$ cat src/rtl/seq_calculator.sv
// seq_calculator: multi-cycle unsigned add/sub/mul/div behind valid/ready
// handshakes. Add and subtract finish right after the decode cycle. Multiply
// (shift-add) and divide (restoring) iterate one bit per cycle, MSB first.
module seq_calculator #(
    parameter int WIDTH = 16
) (
    input  logic             clk,
    input  logic             rst_n,
    input  logic [WIDTH-1:0] a,
    input  logic [WIDTH-1:0] b,
    input  logic             add,
    input  logic             subtract,
    input  logic             divide,
    input  logic             multiply,
    input  logic             in_valid,
    output logic             in_ready,
    output logic [WIDTH-1:0] result,
    output logic [WIDTH-1:0] remainder,
    output logic             overflow,
    output logic             invalid_input,
    output logic             out_valid,
    input  logic             out_ready
);

    localparam int CW = $clog2(WIDTH);

    // DECODE is the cycle between acceptance and the first result/iteration,
    // working only from the latched request.
    typedef enum logic [2:0] {
        IDLE,
        DECODE,
        MUL,
        DIV,
        DONE
    } state_t;

    state_t state;
    state_t next_state;

    logic [WIDTH-1:0]   a_reg;
    logic [WIDTH-1:0]   b_reg;
    logic               op_add;
    logic               op_sub;
    logic               op_mul;
    logic               op_div;
    logic [CW-1:0]      count;
    logic [2*WIDTH-1:0] acc;
    logic [WIDTH:0]     rem;
    logic [WIDTH-1:0]   quot;

    logic               op_bad;
    logic               div_zero;
    logic [WIDTH:0]     sum_ext;
    logic [2*WIDTH-1:0] mul_next;
    logic [WIDTH:0]     rem_shift;
    logic               rem_ge;
    logic [WIDTH:0]     rem_next;
    logic [WIDTH-1:0]   quot_next;

    assign in_ready  = (state == IDLE) && rst_n;
    assign out_valid = (state == DONE);

    // Request decode plus the single iteration step of the multiplier and divider
    always_comb begin
        op_bad    = ($countones({op_add, op_sub, op_mul, op_div}) != 1);
        div_zero  = op_div && (b_reg == '0);
        sum_ext   = {1'b0, a_reg} + {1'b0, b_reg};
        mul_next  = {acc[2*WIDTH-2:0], 1'b0}
                  + (b_reg[count] ? {{WIDTH{1'b0}}, a_reg} : {(2*WIDTH){1'b0}});
        rem_shift = {rem[WIDTH-1:0], a_reg[count]};
        rem_ge    = (rem_shift >= {1'b0, b_reg});
        rem_next  = rem_ge ? (rem_shift - {1'b0, b_reg}) : rem_shift;
        quot_next = {quot[WIDTH-2:0], rem_ge};
    end

    // State register
    always_ff @(posedge clk or negedge rst_n) begin
        if (!rst_n) begin
            state <= IDLE;
        end else begin
            state <= next_state;
        end
    end

    // Next-state logic
    always_comb begin
        next_state = state;
        case (state)
            IDLE: begin
                if (in_valid) begin
                    next_state = DECODE;
                end
            end
            DECODE: begin
                if (op_bad || div_zero) begin
                    next_state = DONE;
                end else if (op_mul) begin
                    next_state = MUL;
                end else if (op_div) begin
                    next_state = DIV;
                end else begin
                    next_state = DONE;
                end
            end
            MUL, DIV: begin
                if (count == '0) begin
                    next_state = DONE;
                end
            end
            DONE: begin
                if (out_ready) begin
                    next_state = IDLE;
                end
            end
            default: next_state = IDLE;
        endcase
    end

    // Operand capture, iteration registers and the registered output fields
    always_ff @(posedge clk or negedge rst_n) begin
        if (!rst_n) begin
            a_reg         <= '0;
            b_reg         <= '0;
            op_add        <= 1'b0;
            op_sub        <= 1'b0;
            op_mul        <= 1'b0;
            op_div        <= 1'b0;
            count         <= '0;
            acc           <= '0;
            rem           <= '0;
            quot          <= '0;
            result        <= '0;
            remainder     <= '0;
            overflow      <= 1'b0;
            invalid_input <= 1'b0;
        end else begin
            case (state)
                IDLE: begin
                    if (in_valid) begin
                        a_reg  <= a;
                        b_reg  <= b;
                        op_add <= add;
                        op_sub <= subtract;
                        op_mul <= multiply;
                        op_div <= divide;
                    end
                end
                DECODE: begin
                    if (op_bad || div_zero) begin
                        result        <= '0;
                        remainder     <= '0;
                        overflow      <= 1'b0;
                        invalid_input <= 1'b1;
                    end else if (op_add) begin
                        result        <= sum_ext[WIDTH-1:0];
                        remainder     <= '0;
                        overflow      <= sum_ext[WIDTH];
                        invalid_input <= 1'b0;
                    end else if (op_sub) begin
                        result        <= a_reg - b_reg;
                        remainder     <= '0;
                        overflow      <= (a_reg < b_reg);
                        invalid_input <= 1'b0;
                    end else if (op_mul) begin
                        acc   <= '0;
                        count <= CW'(WIDTH - 1);
                    end else begin
                        rem   <= '0;
                        quot  <= '0;
                        count <= CW'(WIDTH - 1);
                    end
                end
                MUL: begin
                    acc   <= mul_next;
                    count <= count - 1'b1;
                    if (count == '0) begin
                        result        <= mul_next[WIDTH-1:0];
                        remainder     <= '0;
                        overflow      <= |mul_next[2*WIDTH-1:WIDTH];
                        invalid_input <= 1'b0;
                    end
                end
                DIV: begin
                    rem   <= rem_next;
                    quot  <= quot_next;
                    count <= count - 1'b1;
                    if (count == '0) begin
                        result        <= quot_next;
                        remainder     <= rem_next[WIDTH-1:0];
                        overflow      <= 1'b0;
                        invalid_input <= 1'b0;
                    end
                end
                default: begin
                end
            endcase
        end
    end

endmodule

$ cat config.mk
export PLATFORM = asap7
export DESIGN_NAME = seq_calculator
export DESIGN_NICKNAME = d
export VERILOG_FILES = /design/src/rtl/seq_calculator.sv
export SDC_FILE = /design/constraint.sdc
export NUM_CORES = 1
export LEC_CHECK = 0
export BUFFER_PORTS_ARGS = -buffer_cell BUFx2_ASAP7_75t_R
export CORE_ASPECT_RATIO = 0.9
export CORE_UTILIZATION = 50
export CORNER = BC
export CTS_BUF_LIST = BUFx8_ASAP7_75t_R
export DETAILED_ROUTE_END_ITERATION = 10
export PLACE_DENSITY = 0.77
export SKIP_CTS_REPAIR_TIMING = 1
export SYNTH_ARGS = -nofsm -noshare
export SYNTH_HDL_FRONTEND = slang
export SYNTH_SLANG_ARGS = --single-unit
$ cat constraint.sdc
# times in ps, capacitances in fF
create_clock -name clk -period 1200 [get_ports clk]
set_input_delay 240 -clock clk [delete_from_list [all_inputs] [get_ports clk]]
set_output_delay 240 -clock clk [all_outputs]
set_load 1 [all_outputs]
==> results of run 1 <==
==> area by class of cell <==
cell class / count / area share [%]
clock buffer: 17 / 1.63
clock inverter: 15 / 0.897
inverter: 134 / 3.26
multi-input combinational: 890 / 56.5
sequential: 139 / 28.9
tap: 128 / 2.05
tie: 139 / 3.34
timing repair buffer: 82 / 3.41
==> through the flow <==
stage	hold slack, ps	setup slack (ps)	utilization [%]
floorplan	37.2	678	-
global placement	38.7	594	52.9
detailed placement	39.0	582	53.0
CTS	39.2	578	54.3
global route	40.4	555	54.3
finish	38.8	570	54.3
==> per-layer routing <==
layer / up-vias / share of wire [%] / global-route usage [%]
M5: 6 / 1.4 / 2.07
M3: 1136 / 45 / 20.6
M1: 4576 / - / -
M4: 83 / 16 / 4.57
M6: 0 / 0.049 / 0
M7: - / 0 / 0
M2: 7211 / 38 / 30.4
==> synth_stat cells, types with 35 or more instances <==
library cell    n  area (um^2)
OA21x2         37         3.78
NAND2x1        69         6.04
AND2x2         42         3.67
OAI22x1        56         8.16
OA211x2        40         4.67
NOR2x1         77         6.74
XNOR2x2        83         13.3
DFFASRHQNx1   139         52.7
OR2x2          35         3.06
AO21x1         92         8.05
OR3x1          42         3.67
MAJx2          50         6.56
AND3x1         38         3.32
INVx1         130         5.69
BUFx2          92         6.71
==> kinds of logic (layout without fill, tap and decap cells) <==
kind of cell             count (synthesis)  count (layout)
AO/OA/AOI/OAI                          379             379
XOR/XNOR                                95              95
adder cells (fa/ha/maj)                 57              57
buffers and inverters                  240             248
flip-flops                             139             139
other                                    1             139
AND/OR/NAND/NOR                        359             359
==> worst max-delay path, cell delays in order, from the launching register on <==
cell         delay, ps
DFFASRHQNx1        107
OA211x2             49
OR3x1               21
AND3x1              17
OR3x1               29
FAx1                24
FAx1                20
INVx1               18
MAJx2               26
AOI211x1            19
OR4x1               31
AO32x1              27
AND4x1              20
OR5x1               32
AND3x1              17
MAJx2               25
NOR2x1              48
OR2x2               31
XNOR2x2             28
OAI22x1             11
==> how the worst min path moves through the flow <==
| stage | end | slack (ps) | cells after the start |
|---|---|---|---|
| 2_1_floorplan | result[11] | 37 | 1 |
| 3_3_place_gp | remainder[8] | 39 | 1 |
| 3_5_place_dp | result[11] | 39 | 1 |
| 4_1_cts | result[11] | 39 | 1 |
| 5_1_grt | remainder[13] | 40 | 1 |
| 6_report | remainder[13] | 39 | 1 |
==> report_power, final <==
| part | internal (W) | switching (W) |
|---|---|---|
| clock | 0.0000710 | 0.0000764 |
| combinational | 0.000502 | 0.000465 |
| sequential | 0.000208 | 0.000163 |
==> results.toml, run 1 <==
[global_route]
grt_max_degree = 66
grt_pass1_vias = 10800
grtUsageTotal_pct = 11.7
overflow = 0
grt_pass1_wl_um = 6140

[setup_path]
crit_end = "remainder[7]"
crit_path_start_kind = "register"
worst-setup-path-type = "register to register"
r2r-end = "remainder[7]"
rr_worst_depth = 19
r2r_setup_slack_ps = 570
reg2reg_from = "count[0]"
critPathCaptureType = "register"
cp_max_fo = 30
crit_start = "count[0]"
required_ps = 1236
critical_path_arrival_ps = 666

[timing]
min_period_over_period_pct = 52.5
slew_violations = 0
rsz0062_at_grt = "false"
hold_viol_final = 0
period_minus_slack_ps = 630
tns_ps = 0
slew_headroom_pct = 44.5
fmax_ghz = 1.59
worst_pin_slew_ps = 178
finClkSkew_ps = 4.37
finalSetupViolations = 0

[die]
fp-row-count = 64
die_y_um = 19.5
initial_core_util_pct = 50.8
die_area_um2 = 418
ios = 76
die_w_um = 21.4
core_um2 = 335

[synthesis]
synth_warnings = 1
synth-seq-area-share_pct = 31.0
synth_top_flop_cell = "DFFASRHQNx1"
synth_cells = 1270
synth_cell_types = 54
syn_area_per_cell_um2 = 0.134
yosys.area_share.simple_pct = 19.7
synth-xor-area-share_pct = 8.96
syn_area_um2 = 170
synth-compound-area-share_pct = 27.0
synth_comb_area_leader = "compound AO/OA/AOI/OAI gates"
ys_async_sr_fraction_pct = 100
synth_fa_ha_area_share_pct = 4.70
ys_ff_latch = 139

[power_and_ir_drop]
power_density_nw_per_um2 = 8160
total_power_w = 0.00149
p_leak_nw = 98.6
irDropWorstVdd_mv = 2.35

[clocking]
clock-sinks = 139
ctsHtreeMaxLevel = 4
clk_latency_ps = 52
numCtsBuffers = 17
path_clk_slew_ps = 13
cts_root_buf = "BUFx8"
cts_tree = "done"
clk_path_buf_depth = 2

[detailed_routing]
wl_m4_um = 632
drt-vias-per-instance = 8.43
wl_m2_um = 1540
drtPass1Iterations = 4
via_count = 13000
drc_errors = 0
routed_wl_um = 4060
wl_per_cell_um = 2.63
dr.first_iter.drc_count = 442
ant_nets = 0
wl_m3_um = 1830

[hold_path]
worst_hold_path_type = "register to register"
worstHoldStart = "remainder[13]"

[finish]
multiInputGateArea_um2 = 103
area_delta_synth_final_pct = 6.97
drive_gt1_share_pct = 32.1
regArea_um2 = 52.7
fin_nets = 1450
antenna_cells = 0
finalNonFillerCells = 1544
fillers = 1745
largest_reg_flops = 31
layout_common_cells = "139 x DFFASRHQNx1, 139 x TIEHIx1, 132 x INVx1, 92 x AO21x1, 83 x XNOR2x2"
final_area_um2 = 182
regMostFlops = "acc"

[place]
portBuffers = 75
dp_hpwl_um = 3000
dp_cells = 1512
post_dp_cell_area_um2 = 177
place_congestion = 0.629

[status]
status = "complete, no violations"

[run]
maxCapViolations = 0
Note: power is estimated with default switching activity, not from simulation.
==> inputs of run 2 (changes only) <==
--- a/config.mk
+++ b/config.mk
@@ -11,7 +11,7 @@
 export CORNER = BC
 export CTS_BUF_LIST = BUFx8_ASAP7_75t_R
 export DETAILED_ROUTE_END_ITERATION = 10
-export PLACE_DENSITY = 0.77
+export PLACE_DENSITY = 0.79
 export SKIP_CTS_REPAIR_TIMING = 1
 export SYNTH_ARGS = -nofsm -noshare
 export SYNTH_HDL_FRONTEND = slang
==> constraint.sdc (replaced) <==
# times in ps, capacitances in fF
create_clock -name clk -period 570 [get_ports clk]
set_input_delay 114 -clock clk [delete_from_list [all_inputs] [get_ports clk]]
set_output_delay 114 -clock clk [all_outputs]
set_load 1 [all_outputs]
==> results.toml, run 2 (same netlist as run 1, synthesis figures left out) <==
[clocking]
clk_latency_ps = 52
cts_tree = "done"
path_clk_slew_ps = 15
ctsHtreeMaxLevel = 4
cts_root_buf = "BUFx8"
clock-sinks = 139
numCtsBuffers = 17
clk_path_buf_depth = 2

[finish]
area_delta_synth_final_pct = 9.91
largest_reg_flops = 31
regMostFlops = "acc"
layout_common_cells = "139 x DFFASRHQNx1, 139 x TIEHIx1, 130 x INVx1, 92 x AO21x1, 83 x XNOR2x2"
drive_gt1_share_pct = 33.7
antenna_cells = 0
fin_nets = 1483
final_util_pct = 55.8
final_area_um2 = 187

[setup_path]
r2r-end = "remainder[5]"
r2r_setup_slack_ps = 15
worst-path-buf-inv = 3
crit_path_start_kind = "register"
worst-setup-path-type = "register to register"
cp_cell_sequence = "INVx1 -> OA211x2 -> OR3x1 -> AND3x1 -> OR3x1 -> FAx1 -> FAx1 -> INVx1 -> MAJx2 -> AOI211x1 -> OR4x1 -> AO32x1 -> AND4x1 -> OR5x1 -> AND3x1 -> MAJx2 -> NOR2x1 -> BUFx6f -> OR3x1 -> XNOR2x2 -> OAI22x1"
cpMostUsedCell = "OR3x1"
critical_path_arrival_ps = 589
critPathTopFamily = "simple AND/OR/NAND/NOR gates"
max_stage_delay_ps = 52
required_ps = 604
reg2reg_from = "count[1]"
cp_max_fo = 12
critPathCaptureType = "register"
slowest_stage = "DFFASRHQNx1"
rr_worst_depth = 21

[die]
die_y_um = 19.5
core_um2 = 335
die_w_um = 21.4
fp-row-count = 64
die_area_um2 = 418
ios = 76
initial_core_util_pct = 50.8

[detailed_routing]
ant_nets = 0
dr.first_iter.drc_count = 426
drc_errors = 0
via_count = 13200
drt-vias-per-instance = 8.35
routed_wl_um = 4080
drtPass1Iterations = 5
wl_per_cell_um = 2.59

[power_and_ir_drop]
clockPowerShare_pct = 10.8
intPower_w = 0.00168
irDropWorstVdd_mv = 5.68
p_switching_w = 0.00151
p_leak_nw = 102
power_frac_seq_pct = 18.3
power_density_nw_per_um2 = 17100
switching_share_pct = 47.2
p_comb_share_pct = 70.9

[global_route]
grt_pass1_wl_um = 6220
grt_max_degree = 59
grtUsageTotal_pct = 11.8
overflow = 0
grt_pass1_vias = 11100

[run]
maxCapViolations = 0

[timing]
worst_pin_slew_ps = 226
tns_ps = 0
fmax_ghz = 1.80
hold_viol_final = 0
whs_ps = 38.5
finalSetupViolations = 0
slew_violations = 0
rsz0062_at_grt = "false"
min_period_over_period_pct = 97.4
fin_ws_ps = 15.1
slew_headroom_pct = 29.4
finClkSkew_ps = 4.36
period_minus_slack_ps = 555

[hold_path]
hold_path_end = "remainder[12]"
worst_hold_path_type = "register to register"
worstHoldStart = "remainder[12]"
worstHoldPathCells = 1

[place]
dp_worst_setup_slack_ps = 21.8
place_congestion = 0.628
dp_hpwl_um = 3080
portBuffers = 75
post_dp_cell_area_um2 = 180

[status]
status = "complete, no violations"
run 2: worst max path at each step:
stage | from | to | slack, ps | cells after the start
after floorplan | a_reg[3] | remainder[13] | 48 | 22
after global placement | count[1] | rem[7] | 30 | 21
after detailed placement | count[1] | remainder[9] | 22 | 21
after CTS | count[1] | remainder[9] | 19 | 21
after global routing | count[1] | remainder[5] | 3 | 21
final | count[1] | remainder[5] | 15 | 21
run 2: final cells by class:
cell class	count	area (um^2)
clock buffer	17	2.97
multi-input combinational	890	103
clock inverter	15	3.59
tie	139	6.08
timing repair buffer	115	9.27
tap	128	3.73
sequential	139	52.7
fill	1749	148
inverter	134	5.93
run 2: per-layer routing:
metal	global-route usage [%]	wire, um	share of wire (%)
M2	30.5	1510	37
M6	0	1	0.024
M5	1.77	59	1.4
M3	21.3	1860	45
M7	0	0	0
M4	4.63	654	16
run 2: power groups by stage:
stage	clock, W	sequential, W	combinational, W
floorplan	0	0.000529	0.00204
global placement	0	0.000587	0.00221
detailed placement	0	0.000589	0.00223
CTS	0.000347	0.000583	0.00224
global route	0.000360	0.000592	0.00233
finish	0.000344	0.000585	0.00226
run 2: per-stage QoR:
stage | instances | total power (W)
after global placement | 1544 | 0.00280
after floorplan | 1408 | 0.00257
final | 1577 | 0.00319
after detailed placement | 1545 | 0.00282
after global routing | 1577 | 0.00328
after CTS | 1577 | 0.00317
==> inputs of run 3 (changes only) <==
--- a/config.mk
+++ b/config.mk
@@ -11,7 +11,7 @@
 export CORNER = BC
 export CTS_BUF_LIST = BUFx8_ASAP7_75t_R
 export DETAILED_ROUTE_END_ITERATION = 10
-export PLACE_DENSITY = 0.79
+export PLACE_DENSITY = 0.72
 export SKIP_CTS_REPAIR_TIMING = 1
 export SYNTH_ARGS = -nofsm -noshare
 export SYNTH_HDL_FRONTEND = slang
==> results.toml, run 3 (same netlist as run 1, synthesis figures left out) <==
[status]
status = "complete, no violations"

[timing]
slew_violations = 0
period_minus_slack_ps = 554
min_period_over_period_pct = 97.1
hold_viol_final = 0
tns_ps = 0
finClkSkew_ps = 4.83
rsz0062_at_grt = "false"
whs_ps = 38.7
slew_headroom_pct = 31.4
worst_pin_slew_ps = 220
finalSetupViolations = 0
fmax_ghz = 1.81

[finish]
regMostFlops = "acc"
layout_common_cells = "139 x DFFASRHQNx1, 139 x TIEHIx1, 130 x INVx1, 92 x AO21x1, 83 x XNOR2x2"
fin_nets = 1480
antenna_cells = 0
final_util_pct = 55.5
largest_reg_flops = 31
fillers = 1738
finalNonFillerCells = 1574
drive_gt1_share_pct = 33.6
area_delta_synth_final_pct = 9.23

[setup_path]
rr_worst_depth = 21
reg2reg_from = "count[1]"
required_ps = 605
cp_cell_sequence = "BUFx3 -> OA211x2 -> OR3x1 -> AND3x1 -> OR3x1 -> FAx1 -> FAx1 -> INVx1 -> MAJx2 -> AOI211x1 -> OR4x1 -> AO32x1 -> AND4x1 -> OR5x1 -> AND3x1 -> MAJx2 -> NOR2x1 -> BUFx3 -> OR2x2 -> XNOR2x2 -> OAI22x1"
critical_path_arrival_ps = 588
critPathCaptureType = "register"
critPathTopFamily = "simple AND/OR/NAND/NOR gates"
worst-path-buf-inv = 3
max_stage_delay_ps = 44
crit_path_start_kind = "register"
slowest_stage = "DFFASRHQNx1"
r2r_setup_slack_ps = 16
worst-setup-path-type = "register to register"
cp_max_fo = 19
worst-path-stages = 21
r2r-end = "rem[11]"

[place]
place_congestion = 0.638
dp_cells = 1542
dp_hpwl_um = 3080
portBuffers = 75

[detailed_routing]
ant_nets = 0
dr.first_iter.drc_count = 440
via_count = 12900
wl_per_cell_um = 2.59
drc_errors = 0
drt-vias-per-instance = 8.22
routed_wl_um = 4070
drtPass1Iterations = 5

[hold_path]
worst_hold_path_type = "register to register"
worstHoldPathCells = 1
hold_path_end = "remainder[3]"
worstHoldStart = "remainder[3]"

[power_and_ir_drop]
clockPowerShare_pct = 10.4
power_frac_seq_pct = 18.5
power_density_nw_per_um2 = 17000
p_leak_nw = 101
switching_share_pct = 47.1
irDropWorstVdd_mv = 4.80
p_comb_share_pct = 71.1
p_switching_w = 0.00149
intPower_w = 0.00167

[global_route]
overflow = 0
grt_pass1_wl_um = 6210
grt_max_degree = 67
grtUsageTotal_pct = 11.8
grt_pass1_vias = 11000

[clocking]
numCtsBuffers = 17
clk_path_buf_depth = 2
path_clk_slew_ps = 13
clock-sinks = 139
clk_latency_ps = 52
cts_root_buf = "BUFx8"
cts_tree = "done"
ctsHtreeMaxLevel = 4

[die]
initial_core_util_pct = 50.8
die_y_um = 19.5
fp-row-count = 64
die_area_um2 = 418
die_w_um = 21.4
core_um2 = 335
ios = 76

[run]
maxCapViolations = 0
## run 3: worst max-delay path by stage
stage | to | slack, ps | startpoint
2_1_floorplan | remainder[13] | 48 | a_reg[3]
4_1_cts | remainder[11] | 22 | count[1]
3_3_place_gp | rem[7] | 34 | count[1]
5_1_grt | remainder[7] | 4 | count[1]
6_report | rem[11] | 16 | count[1]
3_5_place_dp | rem[11] | 25 | count[1]
## run 3: cell type report
type                       instances  area (um^2)  share of cell area [%]
multi-input combinational        890          103                    55.3
clock inverter                    15         2.80                    1.51
sequential                       139         52.7                    28.3
clock buffer                      17         2.97                    1.60
timing repair buffer             112         8.89                    4.79
tie                              139         6.08                    3.27
inverter                         134         5.93                    3.19
tap                              128         3.73                    2.01
## run 3: per-stage QoR
stage	cell area (um^2)	power, W	worst slack [ps]
after global routing	186	0.00326	4.43
after CTS	186	0.00314	22.5
after global placement	180	0.00280	34.5
after detailed placement	180	0.00281	25.2
final	186	0.00317	16.5
after floorplan	176	0.00257	48.1
## run 3: worst register-to-register path, stage by stage, from the launching register on
cell	delay (ps)
DFFASRHQNx1	44
BUFx3	28
OA211x2	37
OR3x1	20
AND3x1	18
OR3x1	30
FAx1	25
FAx1	21
INVx1	18
MAJx2	26
AOI211x1	19
OR4x1	32
AO32x1	28
AND4x1	20
OR5x1	32
AND3x1	17
MAJx2	25
NOR2x1	9
BUFx3	28
OR2x2	25
XNOR2x2	28
OAI22x1	11
## run 3: power groups by stage
stage | registers, W | clock network (W) | logic (W)
2_1_floorplan | 0.000529 | 0 | 0.00204
6_report | 0.000585 | 0.000330 | 0.00225
4_1_cts | 0.000582 | 0.000333 | 0.00223
3_5_place_dp | 0.000589 | 0 | 0.00222
3_3_place_gp | 0.000588 | 0 | 0.00221
5_1_grt | 0.000592 | 0.000345 | 0.00232
## run 3: layer usage
| metal | GRT usage, % | wire length [um] | vias up |
|---|---|---|---|
| M7 | 0 | 0 | - |
| M1 | - | - | 4636 |
| M5 | 1.88 | 59 | 4 |
| M4 | 3.73 | 599 | 71 |
| M3 | 21.5 | 1860 | 1119 |
| M6 | 0 | 1 | 0 |
| M2 | 31.0 | 1560 | 7112 |
